### src/rtl/comp_pkg.sv
// Shared types and constants for the completion-stage arbiter.
// Optional feature macro used by this slice: COMP_STATS_EN (broadcast/stall/occupancy counters).
package comp_pkg;

  localparam int NUM_FU_DFLT     = 3;
  localparam int CDB_W_DFLT      = 2;
  localparam int FIFO_DEPTH_DFLT = 4;
  localparam int PREG_W_DFLT     = 6;

  // One memory source plus the ALU result sources.
  localparam int NUM_SRC = NUM_FU_DFLT + 1;

  // A completed result as it travels through the arbiter and overflow buffer.
  typedef struct packed {
    logic [31:0]            data;
    logic [31:0]            pc;
    logic [PREG_W_DFLT-1:0] preg;
    logic                   lsq;
  } comp_entry_t;

  // Highest buffer occupancy at which a worst-case burst of nsrc new results
  // still fits after cdbw entries drain in the same cycle.
  function automatic int ready_thresh(int depth, int nsrc, int cdbw);
    return depth - nsrc + cdbw;
  endfunction

endpackage

### src/rtl/complete_arbiter_if.sv
// Result-source / CDB bundle of the completion arbiter.
// Optional feature macro used by this slice: COMP_STATS_EN (stats ports stay outside the bundle).
interface complete_arbiter_if #(
  parameter int NUM_FU = comp_pkg::NUM_SRC - 1,
  parameter int CDB_W  = comp_pkg::CDB_W_DFLT,
  parameter int PREG_W = comp_pkg::PREG_W_DFLT
);
  logic                     flush;
  logic                     mem_valid;
  logic                     mem_lsq;
  logic [31:0]              mem_data;
  logic [31:0]              mem_pc;
  logic [PREG_W-1:0]        mem_preg;
  logic [NUM_FU-1:0]        fu_valid;
  logic [32*NUM_FU-1:0]     fu_data;
  logic [32*NUM_FU-1:0]     fu_pc;
  logic [PREG_W*NUM_FU-1:0] fu_preg;
  logic                     in_ready;
  logic [CDB_W-1:0]         cdb_valid;
  logic [32*CDB_W-1:0]      cdb_data;
  logic [32*CDB_W-1:0]      cdb_pc;
  logic [PREG_W*CDB_W-1:0]  cdb_preg;
  logic [CDB_W-1:0]         cdb_lsq;

  modport master (
    output flush, mem_valid, mem_lsq, mem_data, mem_pc, mem_preg,
    output fu_valid, fu_data, fu_pc, fu_preg,
    input  in_ready, cdb_valid, cdb_data, cdb_pc, cdb_preg, cdb_lsq
  );

  modport slave (
    input  flush, mem_valid, mem_lsq, mem_data, mem_pc, mem_preg,
    input  fu_valid, fu_data, fu_pc, fu_preg,
    output in_ready, cdb_valid, cdb_data, cdb_pc, cdb_preg, cdb_lsq
  );
endinterface

### src/rtl/comp_fifo.sv
// Multi-push / multi-pop circular buffer holding results that lost CDB arbitration.
// Optional feature macro used by this slice: COMP_STATS_EN (no effect in this file).
module comp_fifo
  import comp_pkg::*;
#(
  parameter int N_PUSH = 4,
  parameter int N_POP  = 2,
  parameter int DEPTH  = 4,
  parameter int AW     = (DEPTH > 1) ? $clog2(DEPTH) : 1,
  parameter int CW     = AW + 1
) (
  input  logic          clk,
  input  logic          rstn,
  input  logic          flush,
  input  logic [CW-1:0] push_cnt,
  input  comp_entry_t   push_data [N_PUSH],
  input  logic [CW-1:0] pop_cnt,
  output comp_entry_t   rd_data [N_POP],
  output logic [CW-1:0] count
);

  comp_entry_t   mem [DEPTH];
  logic [AW-1:0] wr_ptr;
  logic [AW-1:0] rd_ptr;

  // Pointers wrap modulo DEPTH so non power-of-two depths stay correct.
  function automatic logic [AW-1:0] wrap(int p);
    return AW'(p % DEPTH);
  endfunction

  // Control state: flush and reset win over any push/pop; count moves by the net change.
  always_ff @(posedge clk) begin
    if (!rstn || flush) begin
      wr_ptr <= '0;
      rd_ptr <= '0;
      count  <= '0;
    end else begin
      wr_ptr <= wrap(int'(wr_ptr) + int'(push_cnt));
      rd_ptr <= wrap(int'(rd_ptr) + int'(pop_cnt));
      count  <= count - pop_cnt + push_cnt;
    end
  end

  // Storage: entries are written in order starting at the write pointer.
  always_ff @(posedge clk) begin
    if (rstn && !flush) begin
      for (int i = 0; i < N_PUSH; i++) begin
        if (i < int'(push_cnt)) mem[wrap(int'(wr_ptr) + i)] <= push_data[i];
      end
    end
  end

  // The oldest N_POP entries are always visible to the arbiter.
  always_comb begin
    for (int j = 0; j < N_POP; j++) rd_data[j] = mem[wrap(int'(rd_ptr) + j)];
  end

endmodule

### src/rtl/complete_arbiter.sv
// Completion-stage arbiter: merges the load result and ALU results onto CDB_W
// registered broadcast slots, oldest first, buffering losers in comp_fifo.
// Optional feature macro: COMP_STATS_EN adds saturating stat_bcast/stat_stall/stat_maxocc.
module complete_arbiter #(
  parameter int NUM_FU     = comp_pkg::NUM_FU_DFLT,
  parameter int CDB_W      = comp_pkg::CDB_W_DFLT,
  parameter int FIFO_DEPTH = comp_pkg::FIFO_DEPTH_DFLT,
  parameter int PREG_W     = comp_pkg::PREG_W_DFLT
) (
  input logic clk,
  input logic rstn,
  complete_arbiter_if.slave bus
`ifdef COMP_STATS_EN
  ,
  output logic [31:0] stat_bcast,
  output logic [31:0] stat_stall,
  output logic [31:0] stat_maxocc
`endif
);
  import comp_pkg::*;

  localparam int N_SRC = NUM_FU + 1;
  localparam int AW    = (FIFO_DEPTH > 1) ? $clog2(FIFO_DEPTH) : 1;
  localparam int CW    = AW + 1;
  localparam int EPW   = PREG_W_DFLT;

  logic [N_SRC-1:0] req;
  comp_entry_t      new_ent  [N_SRC];
  comp_entry_t      push_ent [N_SRC];
  comp_entry_t      head     [CDB_W];
  comp_entry_t      slot     [CDB_W];
  comp_entry_t      slot_p0  [CDB_W];
  logic [CDB_W-1:0] slot_vld;
  logic [CDB_W-1:0] vld_p0;
  logic [CW-1:0]    count;
  logic [CW-1:0]    push_cnt;
  logic [CW-1:0]    pop_cnt;
  logic             in_ready;
  logic             accept;

  // Ready depends only on the registered count, so it never glitches.
  assign in_ready     = int'(count) <= ready_thresh(FIFO_DEPTH, N_SRC, CDB_W);
  assign accept       = in_ready && !bus.flush;
  assign bus.in_ready = in_ready;

  // Unpack the sources into candidate entries: memory first, then fu0..fuN-1.
  always_comb begin
    req[0]          = bus.mem_valid | bus.mem_lsq;
    new_ent[0].data = bus.mem_data;
    new_ent[0].pc   = bus.mem_pc;
    new_ent[0].preg = EPW'(bus.mem_preg);
    new_ent[0].lsq  = bus.mem_lsq;
    for (int f = 0; f < NUM_FU; f++) begin
      req[f+1]          = bus.fu_valid[f];
      new_ent[f+1].data = bus.fu_data[32*f +: 32];
      new_ent[f+1].pc   = bus.fu_pc[32*f +: 32];
      new_ent[f+1].preg = EPW'(bus.fu_preg[PREG_W*f +: PREG_W]);
      new_ent[f+1].lsq  = 1'b0;
    end
  end

  // Oldest-first selection: buffered heads take slots first, new requests fill
  // the rest, and whatever is left is pushed in candidate order.
  always_comb begin
    int pops;
    int pos;
    int npush;
    pops     = (int'(count) < CDB_W) ? int'(count) : CDB_W;
    pos      = pops;
    npush    = 0;
    slot_vld = '0;
    for (int s = 0; s < CDB_W; s++) slot[s] = '0;
    for (int j = 0; j < N_SRC; j++) push_ent[j] = '0;
    for (int s = 0; s < CDB_W; s++) begin
      if (s < pops) begin
        slot[s]     = head[s];
        slot_vld[s] = 1'b1;
      end
    end
    for (int k = 0; k < N_SRC; k++) begin
      if (accept && req[k]) begin
        for (int s = 0; s < CDB_W; s++) begin
          if (pos == s) begin
            slot[s]     = new_ent[k];
            slot_vld[s] = 1'b1;
          end
        end
        for (int j = 0; j < N_SRC; j++) begin
          if (pos - CDB_W == j) push_ent[j] = new_ent[k];
        end
        if (pos >= CDB_W) npush = npush + 1;
        pos = pos + 1;
      end
    end
    push_cnt = CW'(npush);
    pop_cnt  = CW'(pops);
  end

  comp_fifo #(
    .N_PUSH (N_SRC),
    .N_POP  (CDB_W),
    .DEPTH  (FIFO_DEPTH)
  ) u_fifo (
    .clk       (clk),
    .rstn      (rstn),
    .flush     (bus.flush),
    .push_cnt  (push_cnt),
    .push_data (push_ent),
    .pop_cnt   (pop_cnt),
    .rd_data   (head),
    .count     (count)
  );

  // ---- stage p0: registered CDB broadcast ----
  always_ff @(posedge clk) begin
    if (!rstn || bus.flush) begin
      vld_p0  <= '0;
      slot_p0 <= '{default: '0};
    end else begin
      vld_p0  <= slot_vld;
      slot_p0 <= slot;
    end
  end

  // Pack the registered slots onto the bus.
  always_comb begin
    bus.cdb_valid = vld_p0;
    bus.cdb_data  = '0;
    bus.cdb_pc    = '0;
    bus.cdb_preg  = '0;
    bus.cdb_lsq   = '0;
    for (int s = 0; s < CDB_W; s++) begin
      bus.cdb_data[32*s +: 32]         = slot_p0[s].data;
      bus.cdb_pc[32*s +: 32]           = slot_p0[s].pc;
      bus.cdb_preg[PREG_W*s +: PREG_W] = PREG_W'(slot_p0[s].preg);
      bus.cdb_lsq[s]                   = slot_p0[s].lsq;
    end
  end

  // Upstream must hold off while not ready; such requests are dropped.
  a_no_req_when_busy: assert property (@(posedge clk) disable iff (!rstn || bus.flush)
    in_ready || !(|req));

`ifdef COMP_STATS_EN
  function automatic logic [31:0] sat_add(logic [31:0] a, logic [31:0] b);
    logic [32:0] sum;
    sum = {1'b0, a} + {1'b0, b};
    return sum[32] ? '1 : sum[31:0];
  endfunction

  // Saturating statistics, cleared only by reset.
  always_ff @(posedge clk) begin
    if (!rstn) begin
      stat_bcast  <= '0;
      stat_stall  <= '0;
      stat_maxocc <= '0;
    end else begin
      stat_bcast  <= sat_add(stat_bcast, bus.flush ? 32'd0 : 32'($countones(slot_vld)));
      stat_stall  <= sat_add(stat_stall, {31'd0, !in_ready});
      if (32'(count) > stat_maxocc) stat_maxocc <= 32'(count);
    end
  end
`endif

endmodule

### src/flat_wrapper.sv
// flat-port wrapper written by rule: the top's interface ports become plain ports
module complete_arbiter_flat import comp_pkg::*;
#(
  parameter int NUM_FU     = comp_pkg::NUM_FU_DFLT,
  parameter int CDB_W      = comp_pkg::CDB_W_DFLT,
  parameter int FIFO_DEPTH = comp_pkg::FIFO_DEPTH_DFLT,
  parameter int PREG_W     = comp_pkg::PREG_W_DFLT
)
  (clk, rstn, bus_flush, bus_mem_valid, bus_mem_lsq, bus_mem_data, bus_mem_pc, bus_mem_preg, bus_fu_valid, bus_fu_data, bus_fu_pc, bus_fu_preg, bus_in_ready, bus_cdb_valid, bus_cdb_data, bus_cdb_pc, bus_cdb_preg, bus_cdb_lsq);
  complete_arbiter_if #(.NUM_FU(NUM_FU), .CDB_W(CDB_W), .PREG_W(PREG_W)) bus_i ();
  input logic clk;
  input logic rstn;
  input wire logic [$bits(bus_i.flush)-1:0] bus_flush;
  input wire logic [$bits(bus_i.mem_valid)-1:0] bus_mem_valid;
  input wire logic [$bits(bus_i.mem_lsq)-1:0] bus_mem_lsq;
  input wire logic [$bits(bus_i.mem_data)-1:0] bus_mem_data;
  input wire logic [$bits(bus_i.mem_pc)-1:0] bus_mem_pc;
  input wire logic [$bits(bus_i.mem_preg)-1:0] bus_mem_preg;
  input wire logic [$bits(bus_i.fu_valid)-1:0] bus_fu_valid;
  input wire logic [$bits(bus_i.fu_data)-1:0] bus_fu_data;
  input wire logic [$bits(bus_i.fu_pc)-1:0] bus_fu_pc;
  input wire logic [$bits(bus_i.fu_preg)-1:0] bus_fu_preg;
  output wire logic [$bits(bus_i.in_ready)-1:0] bus_in_ready;
  output wire logic [$bits(bus_i.cdb_valid)-1:0] bus_cdb_valid;
  output wire logic [$bits(bus_i.cdb_data)-1:0] bus_cdb_data;
  output wire logic [$bits(bus_i.cdb_pc)-1:0] bus_cdb_pc;
  output wire logic [$bits(bus_i.cdb_preg)-1:0] bus_cdb_preg;
  output wire logic [$bits(bus_i.cdb_lsq)-1:0] bus_cdb_lsq;
  assign bus_i.flush = bus_flush;
  assign bus_i.mem_valid = bus_mem_valid;
  assign bus_i.mem_lsq = bus_mem_lsq;
  assign bus_i.mem_data = bus_mem_data;
  assign bus_i.mem_pc = bus_mem_pc;
  assign bus_i.mem_preg = bus_mem_preg;
  assign bus_i.fu_valid = bus_fu_valid;
  assign bus_i.fu_data = bus_fu_data;
  assign bus_i.fu_pc = bus_fu_pc;
  assign bus_i.fu_preg = bus_fu_preg;
  assign bus_in_ready = bus_i.in_ready;
  assign bus_cdb_valid = bus_i.cdb_valid;
  assign bus_cdb_data = bus_i.cdb_data;
  assign bus_cdb_pc = bus_i.cdb_pc;
  assign bus_cdb_preg = bus_i.cdb_preg;
  assign bus_cdb_lsq = bus_i.cdb_lsq;
  complete_arbiter #(.NUM_FU(NUM_FU), .CDB_W(CDB_W), .FIFO_DEPTH(FIFO_DEPTH), .PREG_W(PREG_W)) u_core (.clk(clk), .rstn(rstn), .bus(bus_i));
endmodule
### config.mk
export PLATFORM = asap7
export DESIGN_NAME = complete_arbiter_flat
export DESIGN_NICKNAME = d
export VERILOG_FILES = /design/src/rtl/comp_pkg.sv /design/src/rtl/complete_arbiter_if.sv /design/src/rtl/comp_fifo.sv /design/src/rtl/complete_arbiter.sv /design/src/flat_wrapper.sv
export SDC_FILE = /design/constraint.sdc
export NUM_CORES = 2
export LEC_CHECK = 0
export BUFFER_PORTS_ARGS = -buffer_cell BUFx2_ASAP7_75t_R
export CAP_MARGIN = 20
export CORE_ASPECT_RATIO = 0.75
export CORE_MARGIN = 0.75
export CORE_UTILIZATION = 60
export CORNER = TC
export DETAILED_ROUTE_END_ITERATION = 16
export PLACE_DENSITY_LB_ADDON = 0.3
export SETUP_SLACK_MARGIN = 40.0
export SLEW_MARGIN = 25
export SYNTH_ARGS = -nofsm -noshare
export SYNTH_HDL_FRONTEND = slang
export SYNTH_HIERARCHICAL = 1
export SYNTH_MINIMUM_KEEP_SIZE = 0
export SYNTH_SLANG_ARGS = --single-unit
### constraint.sdc
# times in ps, capacitances in fF
create_clock -name clk -period 970 [get_ports clk]
set_input_delay 194 -clock clk [delete_from_list [all_inputs] [get_ports clk]]
set_output_delay 194 -clock clk [all_outputs]
set_load 0.5 [all_outputs]
* Word level (Yosys, flattened, before mapping) *
Memory sizes are Yosys's and may differ from the RTL's. A register that Yosys moved wholly into a read port is not among the register bits.
Index checks and enable logic that the tools add are counted.

word-level totals
  flip-flop bits (word level) = 151
  RAM bits = 284
  input port bits = 288
  logic and storage cells = 150
  memories = 1

memory list
  name               words  width  rd ports  clocked after Yosys merged registers in  write ports  line             RTL
  u_core.u_fifo.mem  4      71     2         1                                        4            comp_fifo.sv:22  comp_entry_t mem [DEPTH];

operators by class
  add/subtract/negate cells = 18
  order comparisons = 12
  equal/unequal tests = 16
  muxes and demuxes = 73
  bitwise operators = 1
  reduce and logical (&&, ||, !) cells = 17

operators with widths
  operator                                                                               count
  71-bit 2-to-1 mux                                                                      26
  284-bit 2-to-1 mux                                                                     4
  142-bit 2-to-1 mux                                                                     4
  32-bit by 3-bit == test with 1-bit output (second input constant)                      8
  32-bit logical NOT                                                                     8
  32-bit by 2-bit == test with 1-bit output (second input constant)                      7
  32-bit by 3-bit greater-or-equal comparator with 1-bit output (second input constant)  3
  32-bit 2-to-1 mux                                                                      3
  32-bit by 3-bit subtractor with 32-bit output (second input constant)                  3
  32-bit by 2-bit adder with 32-bit output (second input constant)                       2
  1-bit 2-to-1 mux                                                                       24
  3-bit 2-to-1 mux                                                                       7
  1-bit by 3-bit < comparator with 1-bit output (first input constant)                   4
  2-bit 2-to-1 mux                                                                       5
  3-bit by 2-bit adder with 3-bit output (second input constant)                         2
  1-bit logical AND                                                                      6
  2-bit by 3-bit < comparator with 1-bit output (first input constant)                   2
  2-bit by 1-bit adder with 2-bit output (second input constant)                         2
  2-bit adder                                                                            2
  2-bit adder (second input constant)                                                    2
  3-bit by 1-bit adder with 4-bit output (second input constant)                         1
  3-bit by 2-bit subtractor with 4-bit output (second input constant)                    1
  3-bit adder                                                                            1
  3-bit by 1-bit == test with 1-bit output (second input constant)                       1
  other kinds (8)                                                                        9

* Logic depth before layout (Yosys ltp) *
  depth after elaboration = 18
  mapped depth = 21
  mapped depth without buffers = 16

* Modules after synthesis *
The synthesis kept the hierarchy.

modules (own cells, without submodules)
  module            times used  cells each  area an instance (um^2)  sequential area each (um^2)
  comp_fifo         1           3,193       386.530                  84.856
  complete_arbiter  1           1,671       199.556                  41.990

* Worst setup path after synthesis *
Ideal clock, no wire load.

  path kind = input port to flip-flop
  from = input port bus_flush
  to = register u_core.u_fifo.count[2]
  arrival time = 733.3 ps
  slack = 219.5 ps
  stages on the path = 19
  path through = BUFx2 -> AOI211x1 -> NAND2x2 -> OR3x1 -> AO21x1 -> BUFx3 -> BUFx3 -> BUFx2 -> AND4x1 -> OR3x1 -> BUFx4f -> INVx1 -> FAx1 -> INVx1 -> FAx1 -> XNOR2x2 -> XNOR2x2 -> XNOR2x2 -> AND2x2

between the ends
  longest elaborated chain between the ends = 14
  elaborated cells between the ends (all ways) = 26

ends and longest elaborated chain
  element                                                                            line                    RTL
  start: declaration                                                                 flat_wrapper.sv:13      input wire logic [$bits(bus_i.flush)-1:0] bus_flush;
  1-bit logical NOT (*)                                                              complete_arbiter.sv:43  assign accept = in_ready && !bus.flush;
  1-bit logical AND (*)                                                              complete_arbiter.sv:43
  branches (longest 10 deep; another with 32-bit by 2-bit adder with 32-bit output)  --
  3-bit 2-to-1 mux (*)                                                               complete_arbiter.sv:81  if (accept && req[k]) begin
  via u_core.push_cnt[1]                                                             complete_arbiter.sv:36  logic [CW-1:0] push_cnt;
  3-bit adder (*)                                                                    comp_fifo.sv:40         count <= count - pop_cnt + push_cnt;
  end signal: assignment                                                             comp_fifo.sv:40
  end: declaration                                                                   comp_fifo.sv:19         output logic [CW-1:0] count

Mark *: on every way through the listed nets, which the timed path passes.
A chain may end at the register's enable or synchronous reset.

==> flow_summary.yaml <==
setup_path:
  rr_endpoint: "u_core/u_fifo/mem[1][8]$_DFFE_PP_"
  rr_startpoint: "u_core/u_fifo/count[0]$_SDFF_PP0_"
  critical_path.startpoint: "u_core/u_fifo/count[0]$_SDFF_PP0_"
  endpoint_kind: "flop"
  crit_fanout: 142
  critPathCapture: "u_core/u_fifo/mem[1][8]$_DFFE_PP_"
  cp.required_ps: 1054
  r2r_slack_ps: 143
  cp.arrival_ps: 912
  crit_type: "reg -> reg"
  rr_worst_depth: 13
  cp-start-kind: "flop"
power:
  p_comb_share_pct: 54.9
  p_sw_uw: 1190
  cellLeakagePower_uw: 0.6100
  p_per_area_mw_per_mm2: 4848
  p_sw_share_pct: 40.58
  clkPwrFrac_pct: 14.4
  p_seq_share_pct: 30.6
  p_int_uw: 1742
  vdd_drop_max_uv: 4210
placed_design:
  dp_hpwl_mm: 11.47
  dp_slack_ps: 130.3
  place_congestion: 0.6231
  portBuffers: 432
cts:
  cts_buffer_depth: 3
  ctsResizeCount: 0
  clk_pin_slew_ps: 18
  cts.sinks: 435
  root_buffer: "BUFx8"
  cts_tree: "done"
  cts.htree.levels: 1
  cts-buffers-inserted: 26
  postCtsSetupBuffers: 0
  cts-hold-fix-buffers: 0
  insertion_delay_ps: 105
floorplan:
  die_area_mm2: 0.001074
  die_h_um: 28.57
  ios: 433
  fp-row-count: 100
  start_util_pct: 60.18
  coreArea_um2: 973.9
  fp.dieW_um: 37.59
synth:
  ys_warn_count: 34
  synth_ff_type: "DFFHQNx1"
  synth-seq-cells: 435
  ys_types: 45
  synthTopCellsByArea: "DFFHQNx1, AO32x1, AO21x1"
  yosysSeqAreaShare_pct: 21.64
  syn-cell-area_um2: 586.1
  postSynthCellCount: 4864
  synth_top_area_share_pct: 21.64
  synth_top_cell_by_area: "DFFHQNx1"
  synth.avg_cell_area_um2: 0.1205
  synthArstFlopShare_pct: 0
grt:
  grt_pass1_vias: 48620
  grt_max_degree: 213
  track_usage_pct: 21.77
  grt_pass1_wl_mm: 29.27
  overflow: 0
sta:
  hold_viol: 0
  setup_slack_ps: 142.9
  fin_skew_ps: 9.950
  setup_tns_ps: 0
  period_share_pct: 85.27
  setup_viol: 0
  period_minus_slack_ps: 827.1
  worst_pin_slew_ps: 399.9
  fmax_mhz: 1209
  relSlewSlack_pct: -24.97
  rsz0062_at_grt: "false"
  report.final.slew_viol_count: 196
routing:
  m2_length_mm: 5.752
  avgViaCountPerCell: 11.29
  wl_m3_mm: 8.994
  vias: 57210
  drcViolationCount: 0
  routed.top_layer: "M7"
  ant_nets: 0
  dr.pass1.iters: 8
  dr.first_iter.drc_count: 1961
  finalWirelength_mm: 20.71
  wl_m4_mm: 4.855
  avgRoutedWirePerCell_um: 4.086
run:
  maxCapViolCount: 0
layout:
  area_delta_synth_final_pct: 3.231
  fin_nets: 5087
  num-fill-cells: 5039
  drive_gt1_share_pct: 33.26
  antenna_cells: 0
run_status:
  outcome: "complete, but fails checks"
  violations: "slew limit"
worst_hold_path:
  hold_class: "reg -> reg"
[cells in the mapped netlist, types with 2 or more instances]
master / instances
NAND2x2: 5
XOR2x2: 3
AND5x1: 142
OAI22x1: 142
OAI21x1: 73
AOI211x1: 144
NOR3x1: 2
OR2x2: 76
BUFx12f: 9
XNOR2x2: 8
AO21x1: 576
AO22x1: 141
INVx1: 444
BUFx6f: 12
AO31x2: 2
FAx1: 2
AO222x2: 70
BUFx2: 579
DFFHQNx1: 435
OA21x2: 365
BUFx4f: 2
AO32x1: 496
AND5x2: 2
OR3x1: 11
OA22x2: 143
OA211x2: 148
OR4x1: 2
AO221x1: 210
AND2x2: 99
AND3x1: 83
NAND2x1: 150
BUFx3: 48
AO211x2: 71
OR5x1: 3
AND4x1: 5
NOR2x1: 149
NOR2x2: 4
[worst max-delay path: stages, from the launching register on]
cell and delay [ps]:
DFFHQNx1 55, INVx1 46, AOI211x1 76, NAND2x2 47
OR3x1 32, AO21x2 76, AND4x1 45, OR3x1 45
OR2x6 41, AND4x2 37, BUFx6f 65, OA22x2 62
AO211x2 27, AO32x1 24
[per-stage QoR]
step / hold WS, ps / utilization [%] / instances / total power, uW / instance area (um^2)
detailed placement: 52.11 / 60.09 / 4996 / 2438 / 585.2
global placement: 51.81 / 59.99 / 4992 / 2414 / 584.3
global route: 53.23 / 62.12 / 5068 / 2972 / 605.0
floorplan: 50.53 / - / 4876 / 2223 / 586.6
finish: 52.25 / 62.12 / 5068 / 2933 / 605.0
CTS: 52.10 / 61.18 / 5044 / 2838 / 595.8
[metal layers]
layer | track usage (%) | vias to the layer above
M5 | 6.122 | 70
M2 | 48.54 | 28780
M6 | 0.2095 | 7
M4 | 12.69 | 1277
M3 | 39.93 | 8156
M1 | - | 18920
M7 | 0.1185 | -
[cell type report]
cell class | count | area [um^2] | area share (%)
repair buffers | 543 | 51.06 | 8.439
flip-flops and latches | 435 | 126.9 | 20.98
clock buffers | 39 | 9.623 | 1.590
inverters | 446 | 19.60 | 3.239
multi-input cells | 3332 | 389.0 | 64.29
clock inverters | 9 | 0.9914 | 0.1639
well taps | 251 | 7.319 | 1.210
tie cells | 13 | 0.5686 | 0.09398
[layout by cell type, fill, tap and decap left out, types with 10 or more instances in the layout]
master	n
AO222x2	70
BUFx6f	23
AND5x1	142
DFFHQNx1	432
OA21x2	365
BUFx16f	37
BUFx24	13
INVx1	442
NAND2x1	150
AND2x2	99
OAI21x1	73
BUFx3	54
AOI211x1	144
OR2x2	76
NOR2x1	149
AO221x1	210
OAI22x1	142
BUFx2	436
BUFx10	10
AO211x2	71
OR3x1	11
AO32x1	496
OA22x2	143
TIELOx1	13
AO22x1	141
OA211x2	148
AO21x1	572
AND3x1	83
[worst min path at each step]
stage                                            start                            endpoint  slack, ps  depth (start not counted)
floorplan           u_core/u_fifo/mem[0][10]$_DFFE_PP_  u_core/u_fifo/mem[0][10]$_DFFE_PP_         51                          1
global placement    u_core/u_fifo/mem[0][26]$_DFFE_PP_  u_core/u_fifo/mem[0][26]$_DFFE_PP_         52                          1
detailed placement  u_core/u_fifo/mem[0][62]$_DFFE_PP_  u_core/u_fifo/mem[0][62]$_DFFE_PP_         52                          1
CTS                 u_core/u_fifo/mem[0][62]$_DFFE_PP_  u_core/u_fifo/mem[0][62]$_DFFE_PP_         52                          1
global route        u_core/u_fifo/mem[0][25]$_DFFE_PP_  u_core/u_fifo/mem[0][25]$_DFFE_PP_         53                          1
finish              u_core/u_fifo/mem[0][25]$_DFFE_PP_  u_core/u_fifo/mem[0][25]$_DFFE_PP_         52                          1
[sequential cells by signal, indices dropped and copies added (netlist names)]
| register | cells |
|---|---|
| u_core/bus.cdb_pc | 64 |
| u_core/u_fifo/wr_ptr | 2 |
| u_core/bus.cdb_data | 64 |
| u_core/bus.cdb_preg | 12 |
| u_core/bus.cdb_lsq | 2 |
| u_core/u_fifo/count | 3 |
| u_core/bus.cdb_valid | 2 |
| u_core/u_fifo/mem | 284 |
| u_core/u_fifo/rd_ptr | 2 |
[power by group through the flow]
stage	registers, uW	clock network (uW)	logic [uW]
4_1_cts	897	416	1520
3_5_place_dp	918	0	1520
5_1_grt	903	432	1640
6_report	899	422	1610
3_3_place_gp	916	0	1500
2_1_floorplan	896	0	1330
[cells by family after synthesis]
| family | Yosys count | synth area share, % |
|---|---|---|
| AOI/OAI and AO/OA | 2584 | 54.07 |
| and+or+nand+nor | 735 | 11.91 |
| adders and majority gates | 2 | 0.06966 |
| buffers and inverters | 1096 | 12.00 |
| xor gates and xnor gates | 11 | 0.3010 |
| other | 1 | 0.007463 |
| DFF | 435 | 21.64 |
(Power assumes the default switching activity.)
